<file path="config.mk">
export PLATFORM = ihp-sg13g2
export DESIGN_NAME = pim_stream_issuer
export DESIGN_NICKNAME = d
export VERILOG_FILES = /design/src/rtl/pim_pkg.sv /design/src/rtl/pim_row_tracker.sv /design/src/rtl/pim_stream_issuer.sv
export SDC_FILE = /design/constraint.sdc
export NUM_CORES = 1
export LEC_CHECK = 0
export ABC_AREA = 0
export BUFFER_PORTS_ARGS = -buffer_cell sg13g2_buf_2
export CAP_MARGIN = 25
export CELL_PAD_IN_SITES_DETAIL_PLACEMENT = 0
export CELL_PAD_IN_SITES_GLOBAL_PLACEMENT = 2
export CORE_UTILIZATION = 37
export DETAILED_ROUTE_END_ITERATION = 10
export PLACE_DENSITY_LB_ADDON = 0.2
export SLEW_MARGIN = 20
export SYNTH_ARGS = -nofsm -noshare
export SYNTH_HDL_FRONTEND = slang
export SYNTH_SLANG_ARGS = --single-unit
</file>
<file path="constraint.sdc">
create_clock -name clk -period 7.4 [get_ports clk]
set_clock_uncertainty 0.15 [all_clocks]
set_input_delay 1.48 -clock clk [delete_from_list [all_inputs] [get_ports clk]]
set_output_delay 1.48 -clock clk [all_outputs]
set_load 0.02 [all_outputs]
</file>
<file path="src/rtl/pim_pkg.sv">
// Shared PIM address mapping, data width and issuer state type.
// The memory controller imports this too, so bank/row decoding has one definition.
package pim_pkg;

    localparam int BANK_LSB = 10;
    localparam int BANK_MSB = 12;
    localparam int ROW_LSB  = 13;
    localparam int ROW_MSB  = 25;
    localparam int ROW_W    = 13;
    localparam int DATA_W   = 512;
    localparam int BANK_W   = BANK_MSB - BANK_LSB + 1;

    typedef enum logic [1:0] {
        ST_IDLE  = 2'd0,
        ST_RUN   = 2'd1,
        ST_DRAIN = 2'd2,
        ST_FIN   = 2'd3
    } issuer_state_e;

    // Collapse a response beat into one 32-bit word by XOR-ing all of its lanes.
    function automatic logic [31:0] fold512(input logic [DATA_W-1:0] data);
        logic [31:0] acc;
        acc = '0;
        for (int i = 0; i < DATA_W / 32; i++) begin
            acc = acc ^ data[i*32 +: 32];
        end
        return acc;
    endfunction

endpackage

</file>
<file path="src/rtl/pim_row_tracker.sv">
// Open-page shadow of the controller: one open bit and one stored row per bank.
// Counts the ACT/PRE pairs a no-skip controller would issue for the request stream.
module pim_row_tracker
    import pim_pkg::*;
#(
    parameter int NUM_BANKS = 8
) (
    input  logic              clk,
    input  logic              rst_n,
    input  logic              clear_i,
    input  logic              upd_i,
    input  logic [BANK_W-1:0] bank_i,
    input  logic [ROW_W-1:0]  row_i,
    output logic              hit_o,
    output logic              miss_o,
    output logic              conflict_o,
    output logic [31:0]       pred_act_o,
    output logic [31:0]       pred_pre_o
);

    logic [NUM_BANKS-1:0] open_q;
    logic [ROW_W-1:0]     row_q [NUM_BANKS];
    logic [31:0]          act_q;
    logic [31:0]          pre_q;
    logic                 bank_open;
    logic                 row_match;

    assign bank_open  = open_q[bank_i];
    assign row_match  = (row_q[bank_i] == row_i);
    assign hit_o      = bank_open && row_match;
    assign conflict_o = bank_open && !row_match;
    assign miss_o     = !bank_open;
    assign pred_act_o = act_q;
    assign pred_pre_o = pre_q;

    // A conflict costs PRE+ACT, a closed bank costs ACT; either way the new row becomes open.
    always_ff @(posedge clk) begin
        if (!rst_n || clear_i) begin
            open_q <= '0;
            act_q  <= '0;
            pre_q  <= '0;
            for (int b = 0; b < NUM_BANKS; b++) begin
                row_q[b] <= '0;
            end
        end else if (upd_i) begin
            open_q[bank_i] <= 1'b1;
            row_q[bank_i]  <= row_i;
            if (!hit_o) begin
                act_q <= act_q + 32'd1;
            end
            if (conflict_o) begin
                pre_q <= pre_q + 32'd1;
            end
        end
    end

endmodule

</file>
<file path="src/rtl/pim_stream_issuer.sv">
// Issues a strided request stream to pim_system_top after a single start command,
// folds responses into a checksum and reports shadow-model ACT/PRE predictions.
module pim_stream_issuer
    import pim_pkg::*;
#(
    parameter int MAX_OUT   = 4,
    parameter int NUM_BANKS = 8
) (
    input  logic              clk,
    input  logic              rst_n,
    input  logic              start,
    input  logic [31:0]       cfg_base,
    input  logic [31:0]       cfg_stride,
    input  logic [31:0]       cfg_count,
    output logic              busy,
    output logic              done,
    output logic              req_valid,
    input  logic              req_ready,
    output logic [31:0]       req_addr,
    input  logic              resp_valid,
    output logic              resp_ready,
    input  logic [DATA_W-1:0] resp_data,
    output logic [31:0]       sent_count,
    output logic [31:0]       recv_count,
    output logic [31:0]       cycle_count,
    output logic [31:0]       checksum,
    output logic [31:0]       pred_act,
    output logic [31:0]       pred_pre,
    output logic              err_unexp
);

    localparam logic [3:0] MAX_OUT_C = 4'(MAX_OUT);

    issuer_state_e state_q, state_d;

    logic [31:0] count_q;
    logic [31:0] stride_q;
    logic [31:0] addr_q;
    logic [31:0] sent_q;
    logic [31:0] recv_q;
    logic [31:0] cycle_q;
    logic [31:0] checksum_q;
    logic [3:0]  out_q, out_d;
    logic        err_q;

    logic start_acc;
    logic run_active;
    logic req_valid_w;
    logic req_xfer;
    logic resp_hs;
    logic resp_acc;
    logic resp_unexp;
    logic trk_hit;
    logic trk_miss;
    logic trk_conflict;

    assign start_acc   = (state_q == ST_IDLE) && start;
    assign run_active  = (state_q == ST_RUN) || (state_q == ST_DRAIN);
    // Depends only on registered state, so valid and address hold until the slave takes them.
    assign req_valid_w = (state_q == ST_RUN) && (sent_q < count_q) && (out_q < MAX_OUT_C);
    assign req_xfer    = req_valid_w && req_ready;
    assign resp_hs     = resp_valid && run_active;
    assign resp_acc    = resp_hs && (out_q != 4'd0);
    assign resp_unexp  = resp_hs && (out_q == 4'd0);

    always_ff @(posedge clk) begin
        if (!rst_n) begin
            state_q <= ST_IDLE;
        end else begin
            state_q <= state_d;
        end
    end

    always_comb begin
        state_d = state_q;
        unique case (state_q)
            ST_IDLE: begin
                if (start) begin
                    state_d = (cfg_count == '0) ? ST_FIN : ST_RUN;
                end
            end
            ST_RUN: begin
                if (sent_q == count_q) begin
                    state_d = ST_DRAIN;
                end
            end
            ST_DRAIN: begin
                if (recv_q == count_q) begin
                    state_d = ST_FIN;
                end
            end
            ST_FIN: begin
                state_d = ST_IDLE;
            end
            default: begin
                state_d = ST_IDLE;
            end
        endcase
    end

    always_comb begin
        out_d = out_q;
        unique case ({req_xfer, resp_acc})
            2'b10:   out_d = out_q + 4'd1;
            2'b01:   out_d = out_q - 4'd1;
            default: out_d = out_q;
        endcase
    end

    // Statistics are cleared only by reset or a new start, so they stay readable after done.
    always_ff @(posedge clk) begin
        if (!rst_n) begin
            count_q    <= '0;
            stride_q   <= '0;
            addr_q     <= '0;
            sent_q     <= '0;
            recv_q     <= '0;
            cycle_q    <= '0;
            checksum_q <= '0;
            out_q      <= '0;
            err_q      <= 1'b0;
        end else if (start_acc) begin
            count_q    <= cfg_count;
            stride_q   <= cfg_stride;
            addr_q     <= cfg_base;
            sent_q     <= '0;
            recv_q     <= '0;
            cycle_q    <= '0;
            checksum_q <= '0;
            out_q      <= '0;
            err_q      <= 1'b0;
        end else begin
            if (req_xfer) begin
                addr_q <= addr_q + stride_q;
                sent_q <= sent_q + 32'd1;
            end
            if (resp_acc) begin
                recv_q     <= recv_q + 32'd1;
                checksum_q <= checksum_q ^ fold512(resp_data);
            end
            if (resp_unexp) begin
                err_q <= 1'b1;
            end
            if (run_active) begin
                cycle_q <= cycle_q + 32'd1;
            end
            out_q <= out_d;
        end
    end

    pim_row_tracker #(
        .NUM_BANKS (NUM_BANKS)
    ) u_row_tracker (
        .clk        (clk),
        .rst_n      (rst_n),
        .clear_i    (start_acc),
        .upd_i      (req_xfer),
        .bank_i     (addr_q[BANK_MSB:BANK_LSB]),
        .row_i      (addr_q[ROW_MSB:ROW_LSB]),
        .hit_o      (trk_hit),
        .miss_o     (trk_miss),
        .conflict_o (trk_conflict),
        .pred_act_o (pred_act),
        .pred_pre_o (pred_pre)
    );

    // Every tracked request must classify as exactly one of hit, miss or conflict.
    assert property (@(posedge clk) disable iff (!rst_n)
        req_xfer |-> $onehot({trk_hit, trk_miss, trk_conflict}));

    assign busy        = run_active;
    assign done        = (state_q == ST_FIN);
    assign req_valid   = req_valid_w;
    assign req_addr    = addr_q;
    assign resp_ready  = run_active;
    assign sent_count  = sent_q;
    assign recv_count  = recv_q;
    assign cycle_count = cycle_q;
    assign checksum    = checksum_q;
    assign err_unexp   = err_q;

endmodule

</file>
Yosys cells after proc, flatten, opt, wreduce, memory -nomap -nowiden:

Memories as Yosys holds them, arrays and structs flattened. A register that Yosys moved wholly into a read port is not among the register bits.
Cells that the tools add are included.
Widths: inputs -> output; s select.

* output and inout port bits: 229
* bits in writable memories: 104
* memory bits (read-only): 0
* memories kept: 1
* logic and storage cells: 103
* input port bits: 613
* register bits after elaboration: 303
* latch bits: 0

* shift-type cells: 0
* multiply operators: 0
* multiplexer cells: 22
* bitwise logic cells: 19
* magnitude comparators: 4
* equal/unequal tests: 11
* div/mod/pow operators: 0
* reduce and logical (&&, ||, !) cells: 25
* add/sub/neg operators: 8

Memories
* u_row_tracker.row_q: words 8, width 13, rd ports 1, clocked after memory_dff 1, write ports 8, RTL line pim_row_tracker.sv:22 `logic [ROW_W-1:0] row_q [NUM_BANKS];`

Operator list (count)
* $xor 32x32->32: 16
* $add 32x1->32 const B: 5
* $eq 32x32->1: 2
* $mux 32: 2
* $add 32x32->32: 1
* $logic_not 32->1: 1
* $lt 32x32->1: 1
* $eq 13x13->1: 1
* $mux 13: 1
* $reduce_or 13->1: 1
* $logic_and 1x1->1: 10
* $mux 3: 3
* $mux 1: 8
* $mux 2: 4
* $or 8x8->8: 1
* $pmux 2 s4: 1
* $pmux 4 s2: 1
* $eq 2x2->1 const B: 3
* $add 4x1->4 const B: 1
* $eq 2x1->1 const B: 2
* $logic_not 4->1: 1
* $lt 3x4->1 const B: 1
* $lt 4x3->1 const B: 1
* $ne 2x1->1 const B: 2
* other kinds (14): 19

Depth between registers and ports, before layout:

Gate-level depths: netlist (run 1).

* depth in word-level cells: 16
* gate-level depth with buffers: 25
* mapped depth without buffers: 17

By module:

From an unflattened synthesis (run 1), not the netlist that was laid out.

* cell total of the unflattened synthesis: 3244
* area total of the unflattened synthesis: 49601.0 um^2

By module, submodules not included
* pim_stream_issuer: area an instance 31677.1 um^2, instances 1, cells each 2139, seq. area each 11316.4 um^2
* pim_row_tracker: area an instance 17923.9 um^2, instances 1, cells each 1105, seq. area each 8622.0 um^2

Worst setup path before layout (run 1):

OpenSTA, ideal clock, no wires.

* path kind: in2reg
* from: in resp_valid
* to: reg recv_q[31] (netlist: recv_count[31])
* stages: 20
* slack: 3.319 ns
* path buffers: 4
* setup time: 0.122 ns
* arrival time: 3.809 ns
* data required time: 7.128 ns
* cells stage by stage: inv_1 -> nor4_2 -> nand4_1 -> nor2_2 -> and4_1 -> buf_2 -> nand3_1 -> nor2_2 -> and4_1 -> buf_2 -> nand3_1 -> nor2_2 -> and4_1 -> buf_2 -> and4_1 -> buf_4 -> and2_2 -> nand2_2 -> xor2_1 -> nor2_1

* word-level cells in the longest chain between the ends: 2

RTL lines
* from (decl): RTL line pim_stream_issuer.sv:20 `input logic resp_valid,`
* $logic_and 1x1->1: RTL line pim_stream_issuer.sv:62 `assign resp_hs = resp_valid && run_active;`
* $logic_and 1x1->1: RTL line pim_stream_issuer.sv:63 `assign resp_acc = resp_hs && (out_q != 4'd0);`
* to (signal assigned): RTL line pim_stream_issuer.sv:138 `recv_q <= recv_q + 32'd1;`
* to (decl): RTL line pim_stream_issuer.sv:40 `logic [31:0] recv_q;`

No other way between the ends.
A chain may end at the register's enable or synchronous reset.

Worst setup path after layout (run 1):

Ends and elaborated chain as after synthesis.

==> results of run 1 <==
==> per-layer routing <==
metal,share of wire (%),track usage (%),vias to the layer above,wire (µm)
Metal4,3.2,0.379,8,4620
Metal5,0.073,0.0309,-,106
Metal2,50,27.6,10258,72600
Metal3,47,20.3,342,68100
Metal1,-,-,11850,-
==> power by group through the flow <==
stage,Combinational (W),Sequential (W),Clock (W)
floorplan,0.000520,0.00310,0
detailed placement,0.000784,0.00313,0
global placement,0.000780,0.00313,0
global route,0.000857,0.00311,0.00211
finish,0.000783,0.00310,0.00200
CTS,0.000787,0.00310,0.00202
==> sequential cells by signal, indices dropped and copies added, names as in the netlist, 4 cells and up, named ones only <==
| register | flops |
|---|---|
| count_q | 32 |
| stride_q | 32 |
| u_row_tracker.row_q | 104 |
| req_addr | 32 |
| sent_count | 32 |
| out_q | 4 |
| checksum | 32 |
| recv_count | 32 |
| u_row_tracker.pred_pre_o | 32 |
| u_row_tracker.pred_act_o | 32 |
| cycle_count | 32 |
| u_row_tracker.open_q | 8 |
==> worst min-delay path, stage by stage (launching register included) <==
cell and delay [ns]:
dfrbpq_1 0.17, nand3_1 0.04, o21ai_1 0.04
==> synth_stat cells, types with 21 or more instances <==
library cell	number	share of area, %
and2_1	31	0.59
nand4_1	42	0.96
xnor2_1	592	18
a21oi_1	104	2.0
and4_1	21	0.64
buf_2	32	0.61
nand2_1	384	5.9
buf_4	23	0.70
nand2b_1	35	0.67
nor2b_1	24	0.46
xor2_1	189	5.8
nor4_1	22	0.50
o21ai_1	152	2.9
nor2_1	346	5.3
nor3_1	44	0.84
inv_1	65	0.74
nand3_1	88	1.7
dfrbpq_1	410	42
mux4_1	28	2.2
buf_1	227	3.5
==> worst max-delay path by stage <==
stage	depth (start not counted)	to	from
finish	17	recv_count[31]	resp_valid
detailed placement	17	recv_count[31]	resp_valid
global placement	17	recv_count[31]	resp_valid
CTS	16	sent_count[31]	sent_count[14]
global route	16	u_row_tracker.pred_act_o[31]	sent_count[2]
floorplan	20	recv_count[31]	resp_valid
==> metrics by stage <==
step	setup WS [ns]	util (%)	instance area [µm²]	std cells	power, W
5_1_grt	2.98	47.0	59800	4169	0.00607
6_report	3.32	47.0	59800	4169	0.00589
4_1_cts	3.32	47.0	59800	4169	0.00591
2_1_floorplan	3.32	-	50500	3397	0.00362
3_3_place_gp	3.09	44.6	56800	4103	0.00391
3_5_place_dp	3.05	44.6	56800	4103	0.00391
==> area by class of cell <==
class                   count  area share [%]
clock buffers              66            5.01
inverters                  66           0.610
multi-input cells        2220            41.2
flip-flops and latches    410            33.6
tie cells                 410            4.98
repair buffers            997            14.7
==> logic make-up after synthesis <==
family / share of synthesized area (%)
other: 0.0153
DFF: 42.2
AOI/OAI and AO/OA: 5.73
and+or+nand+nor: 19.3
muxes: 2.85
buffers and inverters: 5.99
xor gates and xnor gates: 23.8
==> reports/results.txt, run 1 <==
outcome -> complete, no violations
FMAX -> 0.245 GHz
initial detailed-routing violation count -> 1081
startpoint type of the worst setup path -> input port
ant diodes -> 0
vias per cell -> 5.39
synth warn -> 1
drt first pass iters -> 5
critical path's top delay family -> simple AND/OR/NAND/NOR gates
max_cap viols -> 0
CTS tree -> built
nature of the critical path endpoint -> flop
Mapped Avg Cell Area -> 15.9 µm²
vias in the first global route -> 23.8k
post-route setup TNS -> 0 ns
RePlAce Congestion -> 0.751
worst path required time -> 7.43 ns
worst path cell trace -> buf_2 -> inv_1 -> nor4_2 -> nand4_1 -> nor2_2 -> and4_1 -> nand3_1 -> nor2_2 -> and4_1 -> nand3_1 -> nor2_2 -> and4_1 -> and4_1 -> and2_2 -> nand2_2 -> xor2_1 -> nor2_1
Crit path buffers/inverters -> 2
crit path DAT -> 4.11 ns
detailed-route DRC error count -> 0
total core area -> 127000 µm²
sw frac -> 19.6%
RSZ-0062 raised after global routing -> false
worst setup path class -> input port to flop
Syn Std Cell Area -> 47500 µm²
Worst-Skew Late Latency -> 0.30 ns
Cell variety after synth -> 38
max-fanout violation count -> 0
CTS H-tree lvls -> 3
Int Pwr -> 0.00473 W
die area -> 155000 µm²
post-DP HPWL -> 126 mm
synthesis-to-finish area growth -> 25.7%
flip-flop and latch area -> 20100 µm²
final hold slack -> 0.137 ns
Worst Path Max Fanout -> 5
commonest non-fill, non-tap cell in the layout -> buf_2
# setup viols final -> 0
Crit path largest cell delay -> 0.28 ns
Synth Register Bits -> 410
most frequent cells in the layout -> buf_2 (841), xnor2_1 (592), dfrbpq_1 (410), tiehi (410), nand2_1 (384)
DRT antenna net count -> 0
Total Routing Usage GR -> 11.9%
first-pass GRT wire length -> 201 mm
die span in y -> 393 µm
Multi-input gate area -> 24600 µm²
clk root buf -> buf_16
Max IR drop VDD -> 3020 µV
most used cell, CP -> and4_1
post-CTS setup buffers -> 0
Worst slew margin -> 73.3%
fin crit period -> 4.08 ns
final hold vios -> 0
worst min-delay path endpoint -> u_row_tracker.row_q[0][8]
DRT Wirelength -> 145 mm
CTS Buffer Depth -> 3
Tapcells -> 0
FF-to-FF setup slack -> 3.34 ns
Net Sw Power -> 0.00115 W
Layout fillers -> 7808
hold path startpoint -> u_row_tracker.row_q[0][8]
Die Wd -> 393 µm
Starting Density -> 37.4%
Synth Flop Type -> dfrbpq_1
clock buffer count from CTS -> 61
post-synthesis sequential area ratio -> 42.2%
# hold bufs at CTS -> 0
total I/O pin count -> 842
Layout Nets -> 4779
largest net degree at the start of global routing -> 9
cells on worst reg2reg path -> 18
Hold Crit Depth -> 2
Port Buffers -> 841
grt ovf -> 0
post-cts resize count -> 0
combinational share of power -> 13.3%
Max Slew Vio Count -> 0
Worst-path clk slew -> 0.03 ns
Worst R2R End -> u_row_tracker.pred_pre_o[31]
worst slew pin tran -> 0.671 ns
fin crit share -> 55.1%
Crit-path slowest cell -> and4_1
Gate Count Post-Synth -> 2988
PD cells -> 98.4 nW/µm²
sequential power share -> 52.7%
layout cell share with drive strength beyond 1 -> 22.2%
CTS Sinks -> 410
initial antenna violation count -> 1
vias -> 22.5k
hold crit path type -> flop to flop
Clock Power Share -> 34.0%
static leakage -> 4480 nW
DR WL/cell -> 34.9 µm
Row Count -> 94
No activity file was read; power rests on OpenSTA's default activity.
==> run 2: changes to the inputs <==
CORE_UTILIZATION = 34   (was 37)
clock period = 4.15 ns   (was 7.4 ns; I/O delays follow)
==> run 2 against run 1 <==
Effect of this change:
- clock power grew 79%
- die area grew 8.0%
- hold slack lost 0.0045 ns
- sequential share of layout area is essentially flat
- critical path depth is the same
- final area is essentially flat
- critical endpoint is now u_row_tracker.pred_act_o[31]
- utilization shrank 3.7 points
- flip-flop and latch count is the same
==> reports/results.txt, run 2 (same netlist as run 1, synthesis figures left out) <==
outcome -> complete, no violations (unchanged)
largest net degree at the start of global routing -> 9 (unchanged)
Max Slew Vio Count -> 0 (unchanged)
# hold bufs at CTS -> 0 (unchanged)
startpoint type of the worst setup path -> flop (was input port)
clk root buf -> buf_16 (unchanged)
Pwr Total -> 0.0105 W (was 0.00589 W)
vias per cell -> 5.36 (was 5.39)
post-cts resize count -> 0 (unchanged)
Crit-path slowest cell -> dfrbpq_1 (was and4_1)
grt ovf -> 0 (unchanged)
CTS H-tree lvls -> 3 (unchanged)
initial detailed-routing violation count -> 899 (was 1081)
max-fanout violation count -> 0 (unchanged)
max FFs per register -> 104 (unchanged)
Crit path largest cell delay -> 0.39 ns (was 0.28 ns)
CTS Buffer Depth -> 3 (unchanged)
fin crit period -> 3.70 ns
post-route setup TNS -> 0 ns (unchanged)
Layout Nets -> 4785 (was 4779)
nature of the critical path endpoint -> flop (unchanged)
FMAX -> 0.270 GHz
Crit path buffers/inverters -> 1 (was 2)
PD cells -> 175 nW/µm² (was 98.4 nW/µm²)
# setup viols final -> 0 (unchanged)
clock buffer count from CTS -> 61 (unchanged)
post-DP HPWL -> 125 mm (was 126 mm)
DRT Wirelength -> 146 mm (was 145 mm)
die area -> 167000 µm² (was 155000 µm²)
die span in y -> 409 µm (was 393 µm)
worst slew pin tran -> 0.724 ns (was 0.671 ns)
Worst-path clk slew -> 0.03 ns (about the same)
Row Count -> 98 (was 94)
max_cap viols -> 0 (unchanged)
hold path startpoint -> u_row_tracker.row_q[0][1] (was u_row_tracker.row_q[0][8])
vias in the first global route -> 24.0k (was 23.8k)
worst path required time -> 4.18 ns (was 7.43 ns)
vias -> 22.4k (was 22.5k)
CTS Sinks -> 410 (unchanged)
most frequent cells in the layout -> buf_2 (849), xnor2_1 (592), dfrbpq_1 (410), tiehi (410), nand2_1 (384) (was buf_2 (841), xnor2_1 (592), dfrbpq_1 (410), tiehi (410), nand2_1 (384))
fin crit share -> 89.1%
Placed Cells -> 4109 (was 4103)
Reg with most FFs -> u_row_tracker.row_q (unchanged)
most used cell, CP -> nand4_1 (was and4_1)
layout cell share with drive strength beyond 1 -> 22.4% (was 22.2%)
DR WL/cell -> 34.9 µm (about the same)
synthesis-to-finish area growth -> 25.9% (was 25.7%)
Port Buffers -> 841 (unchanged)
Layout fillers -> 8746 (was 7808)
Worst slew margin -> 71.1% (was 73.3%)
Non-Filler Instances -> 4175 (was 4169)
Worst-Skew Late Latency -> 0.30 ns (about the same)
RePlAce Congestion -> 0.720 (was 0.751)
total core area -> 138000 µm² (was 127000 µm²)
Starting Density -> 34.4% (was 37.4%)
Die Wd -> 409 µm (was 393 µm)
Total Routing Usage GR -> 11.0% (was 11.9%)
Tapcells -> 0 (unchanged)
crit path DAT -> 3.73 ns (was 4.11 ns)
CTS tree -> built (unchanged)
RSZ-0062 raised after global routing -> false (unchanged)
Worst Path Max Fanout -> 8 (was 5)
hold crit path type -> flop to flop (unchanged)
ant diodes -> 0 (unchanged)
detailed-route DRC error count -> 0 (unchanged)
initial antenna violation count -> 0 (was 1)
worst setup path class -> flop to flop (was input port to flop)
post-CTS setup buffers -> 0 (unchanged)
drt first pass iters -> 5 (unchanged)
worst path cell trace -> buf_2 -> mux4_1 -> mux2_1 -> xnor2_1 -> nand4_1 -> nor4_1 -> nand2_1 -> nand4_1 -> or4_1 -> nor4_2 -> nand4_1 -> nor4_2 -> nand4_1 -> nor2_2 -> nand3_1 -> xor2_1 -> nor2_1 (was buf_2 -> inv_1 -> nor4_2 -> nand4_1 -> nor2_2 -> and4_1 -> nand3_1 -> nor2_2 -> and4_1 -> nand3_1 -> nor2_2 -> and4_1 -> and4_1 -> and2_2 -> nand2_2 -> xor2_1 -> nor2_1)
final hold vios -> 0 (unchanged)
commonest non-fill, non-tap cell in the layout -> buf_2 (unchanged)
Max IR drop VDD -> 12700 µV (was 3020 µV)
critical path's top delay family -> simple AND/OR/NAND/NOR gates (unchanged)
total I/O pin count -> 842 (unchanged)
DRT antenna net count -> 0 (unchanged)
first-pass GRT wire length -> 200 mm (was 201 mm)
static leakage -> 5160 nW (was 4480 nW)
-- run 2: through the flow --
step                hold WS (ns)  cell area (µm²)  setup WS (ns)  util (%)
floorplan                  0.108            50500          0.719         -
global placement           0.131            56900          0.463      41.1
detailed placement         0.131            56900          0.389      41.1
CTS                        0.138            59800          0.386      43.3
global route               0.152            59800          0.127      43.3
finish                     0.133            59800          0.452      43.3
-- run 2: layout make-up --
type	instances	area, µm²	share of cell area, %
clock buffers	66	2990	5.00
flip-flops and latches	410	20100	33.6
tie cells	410	2980	4.97
multi-input cells	2220	24600	41.1
repair buffers	1003	8820	14.7
inverters	66	365	0.609
-- run 2: final timing paths --
| check | end | slack [ns] | cells after the start |
|---|---|---|---|
| worst min register to register | u_row_tracker.row_q[0][1] | 0.13 | 2 |
| worst max-delay path | u_row_tracker.pred_act_o[31] | 0.45 | 17 |
| worst max register to register | u_row_tracker.pred_act_o[31] | 0.45 | 17 |
| worst min-delay path | u_row_tracker.row_q[0][1] | 0.13 | 2 |
-- run 2: layer usage --
layer	GRT usage, %	vias to the layer above	wire, µm
Metal1	-	11865	-
Metal2	25.1	10270	73200
Metal3	19.1	232	69400
Metal4	0.257	8	2960
Metal5	0.0573	-	196
-- run 2: power breakdown --
group | internal, W | switching (W)
combinational | 0.000671 | 0.000717
clock | 0.00231 | 0.00126
sequential | 0.00545 | 0.0000786
-- run 2: worst min-delay path, cell delays in order, from the launching register on --
cell and delay [ns]:
dfrbpq_1 0.17, nand3_1 0.04, o21ai_1 0.04
==> run 3: changes to the inputs <==
SYNTH_HIERARCHICAL = 1   (was not set)
clock period = 3.7 ns   (was 4.15 ns; I/O delays follow)
==> run 3 against run 2 <==
Effect of this change:
- utilization decreased by 0.13 points
- clock-buffer cell count down 1
- hold slack improved by 0.0074 ns
- cell count grew 7.4%
- combinational power grew 24%
- synthesized cell count grew 8.5%
- via count up 7.9%
- area after synthesis is 4.3% higher
- sequential share of layout area is 1.5 points lower
- first-iteration DRC count up 11%
- largest power group unchanged
==> reports/results.txt, run 3 <==
Routed Metal3 length -> 69.9 mm (was 69.4 mm)
max-fanout violation count -> 0 (unchanged)
fin crit share -> 85.1%
Multi-input gate area -> 26600 µm² (was 24600 µm²)
nature of the critical path endpoint -> flop (unchanged)
FMAX -> 0.318 GHz
Syn Std Cell Area -> 49600 µm² (was 47500 µm²)
cells on worst reg2reg path -> 16 (was 17)
wl on Metal2 -> 76.6 mm (was 73.2 mm)
Pwr Total -> 0.0119 W (was 0.0105 W)
detailed-route DRC error count -> 0 (unchanged)
Reg with most FFs -> u_row_tracker/row_q (was u_row_tracker.row_q)
drt first pass iters -> 4 (was 5)
initial antenna violation count -> 4 (was 0)
grt ovf -> 0 (unchanged)
ant diodes -> 0 (unchanged)
DRT antenna net count -> 0 (unchanged)
Layout fillers -> 9132 (was 8746)
Gate Count Post-Synth -> 3243 (was 2988)
sw frac -> 20.3% (was 19.6%)
static leakage -> 5390 nW (was 5160 nW)
Row Count -> 100 (was 98)
fin crit period -> 3.15 ns
highest metal used -> Metal5 (unchanged)
layout cell share with drive strength beyond 1 -> 21.0% (was 22.4%)
crit path DAT -> 3.17 ns (was 3.73 ns)
CTS Buffer Depth -> 3 (unchanged)
die span in y -> 417 µm (was 409 µm)
clock buffer count from CTS -> 60 (was 61)
max FFs per register -> 104 (unchanged)
vias in the first global route -> 25.8k (was 24.0k)
RePlAce Congestion -> 0.699 (was 0.720)
hold crit path type -> flop to flop (unchanged)
combinational share of power -> 14.5% (was 13.2%)
post-CTS setup buffers -> 0 (unchanged)
Max Slew Vio Count -> 0 (unchanged)
Worst-path clk slew -> 0.03 ns (about the same)
vias -> 24.1k (was 22.4k)
worst slew pin tran -> 0.616 ns (was 0.724 ns)
startpoint type of the worst setup path -> input port (was flop)
Die Wd -> 417 µm (was 409 µm)
worst r2r src -> sent_count[10]
final hold vios -> 0 (unchanged)
routed wl Metal4 -> 1.92 mm (was 2.96 mm)
CTS tree -> built (unchanged)
initial detailed-routing violation count -> 995 (was 899)
# setup viols final -> 0 (unchanged)
total core area -> 144000 µm² (was 138000 µm²)
DR WL/cell -> 33.1 µm (was 34.9 µm)
total I/O pin count -> 842 (unchanged)
Tapcells -> 0 (unchanged)
DRT Wirelength -> 149 mm (was 146 mm)
PD cells -> 191 nW/µm² (was 175 nW/µm²)
max_cap viols -> 0 (unchanged)
Net Sw Power -> 0.00241 W (was 0.00206 W)
clk root buf -> buf_16 (unchanged)
CTS H-tree lvls -> 3 (unchanged)
vias per cell -> 5.38 (was 5.36)
worst setup path start -> resp_valid
first-pass GRT wire length -> 209 mm (was 200 mm)
Worst slew margin -> 75.4% (was 71.1%)
commonest non-fill, non-tap cell in the layout -> buf_2 (unchanged)
worst path required time -> 3.72 ns (was 4.18 ns)
Clock Power Share -> 33.3% (was 34.1%)
Layout Nets -> 5091 (was 4785)
Mapped Avg Cell Area -> 15.3 µm² (was 15.9 µm²)
Int Pwr -> 0.00944 W (was 0.00844 W)
worst setup path class -> input port to flop (was flop to flop)
RSZ-0062 raised after global routing -> false (unchanged)
Total Routing Usage GR -> 10.8% (was 11.0%)
hold path startpoint -> u_row_tracker/row_q[4][6] (was u_row_tracker.row_q[0][1])
Max IR drop VDD -> 5650 µV (was 12700 µV)
post-DP HPWL -> 127 mm (was 125 mm)
largest net degree at the start of global routing -> 9 (unchanged)
Worst-Skew Late Latency -> 0.30 ns (about the same)
Layout Utilization -> 43.1% (was 43.3%)
sequential power share -> 52.2% (was 52.7%)
die area -> 174000 µm² (was 167000 µm²)
CTS Sinks -> 407 (was 410)
outcome -> complete, no violations (unchanged)
most frequent cells in the layout -> buf_2 (852), xnor2_1 (579), nand2_1 (434) (was buf_2 (849), xnor2_1 (592), dfrbpq_1 (410), tiehi (410), nand2_1 (384))
Hold Crit Depth -> 2 (unchanged)
post-route setup TNS -> 0 ns (unchanged)
Worst Path Max Fanout -> 4 (was 8)
# hold bufs at CTS -> 0 (unchanged)
Starting Density -> 34.4% (about the same)
Port Buffers -> 841 (unchanged)
flip-flop and latch area -> 19900 µm² (was 20100 µm²)
synth warn -> 4 (was 1)
synthesis-to-finish area growth -> 25.4% (was 25.9%)
final hold slack -> 0.140 ns (was 0.133 ns)
==> run 3: through the flow <==
step	area, µm²	setup slack, ns	instances
6_report	62200	0.551	4482
5_1_grt	62200	0.170	4482
4_1_cts	62200	0.275	4482
3_5_place_dp	59200	0.247	4416
3_3_place_gp	59200	0.260	4416
2_1_floorplan	52500	0.520	3648
==> run 3: path summary, 6_finish.rpt <==
| kind | end | slack, ns |
|---|---|---|
| setup reg to reg | u_row_tracker/row_q[3][3] | 0.56 |
| setup / recovery | recv_count[31] | 0.55 |
| hold / removal | u_row_tracker/row_q[4][6] | 0.14 |
| hold reg to reg | u_row_tracker/row_q[4][6] | 0.14 |
==> run 3: timing repair <==
action / CTS / global route
endpoints found under the setup margin: 0 / 9
resized for setup: 0 / 1
hold endpoints to repair: 0 / 0
==> run 3: worst max-delay path, stage by stage <==
cell and delay (ns):
buf_2 0.08, inv_1 0.06, nor4_2 0.19, nand4_1 0.19
nor4_2 0.27, nand4_1 0.28, nor3_2 0.18, and4_1 0.23
and4_1 0.21, nand4_1 0.20, nor3_2 0.13, and2_1 0.14
nand3_1 0.10, xor2_1 0.12, nor2_2 0.05
==> run 3: power by group through the flow <==
stage	logic [W]	clock network (W)	registers, W
after floorplan	0.00116	0	0.00620
after global placement	0.00172	0	0.00624
after detailed placement	0.00172	0	0.00624
after CTS	0.00173	0.00401	0.00619
after global routing	0.00190	0.00417	0.00620
final	0.00172	0.00395	0.00619
==> run 3: layer usage <==
metal | track usage (%) | up-vias
Metal3 | 18.9 | 241
Metal1 | - | 12935
Metal2 | 24.9 | 10944
Metal5 | 0 | -
Metal4 | 0.0239 | 14
==> run 3: area by class of cell <==
type,count,share of cell area [%]
clock buffers,65,4.74
inverters,73,0.647
clock inverters,1,0.00875
tie cells,407,4.75
multi-input cells,2456,42.8
repair buffers,1073,15.0
flip-flops and latches,407,32.0
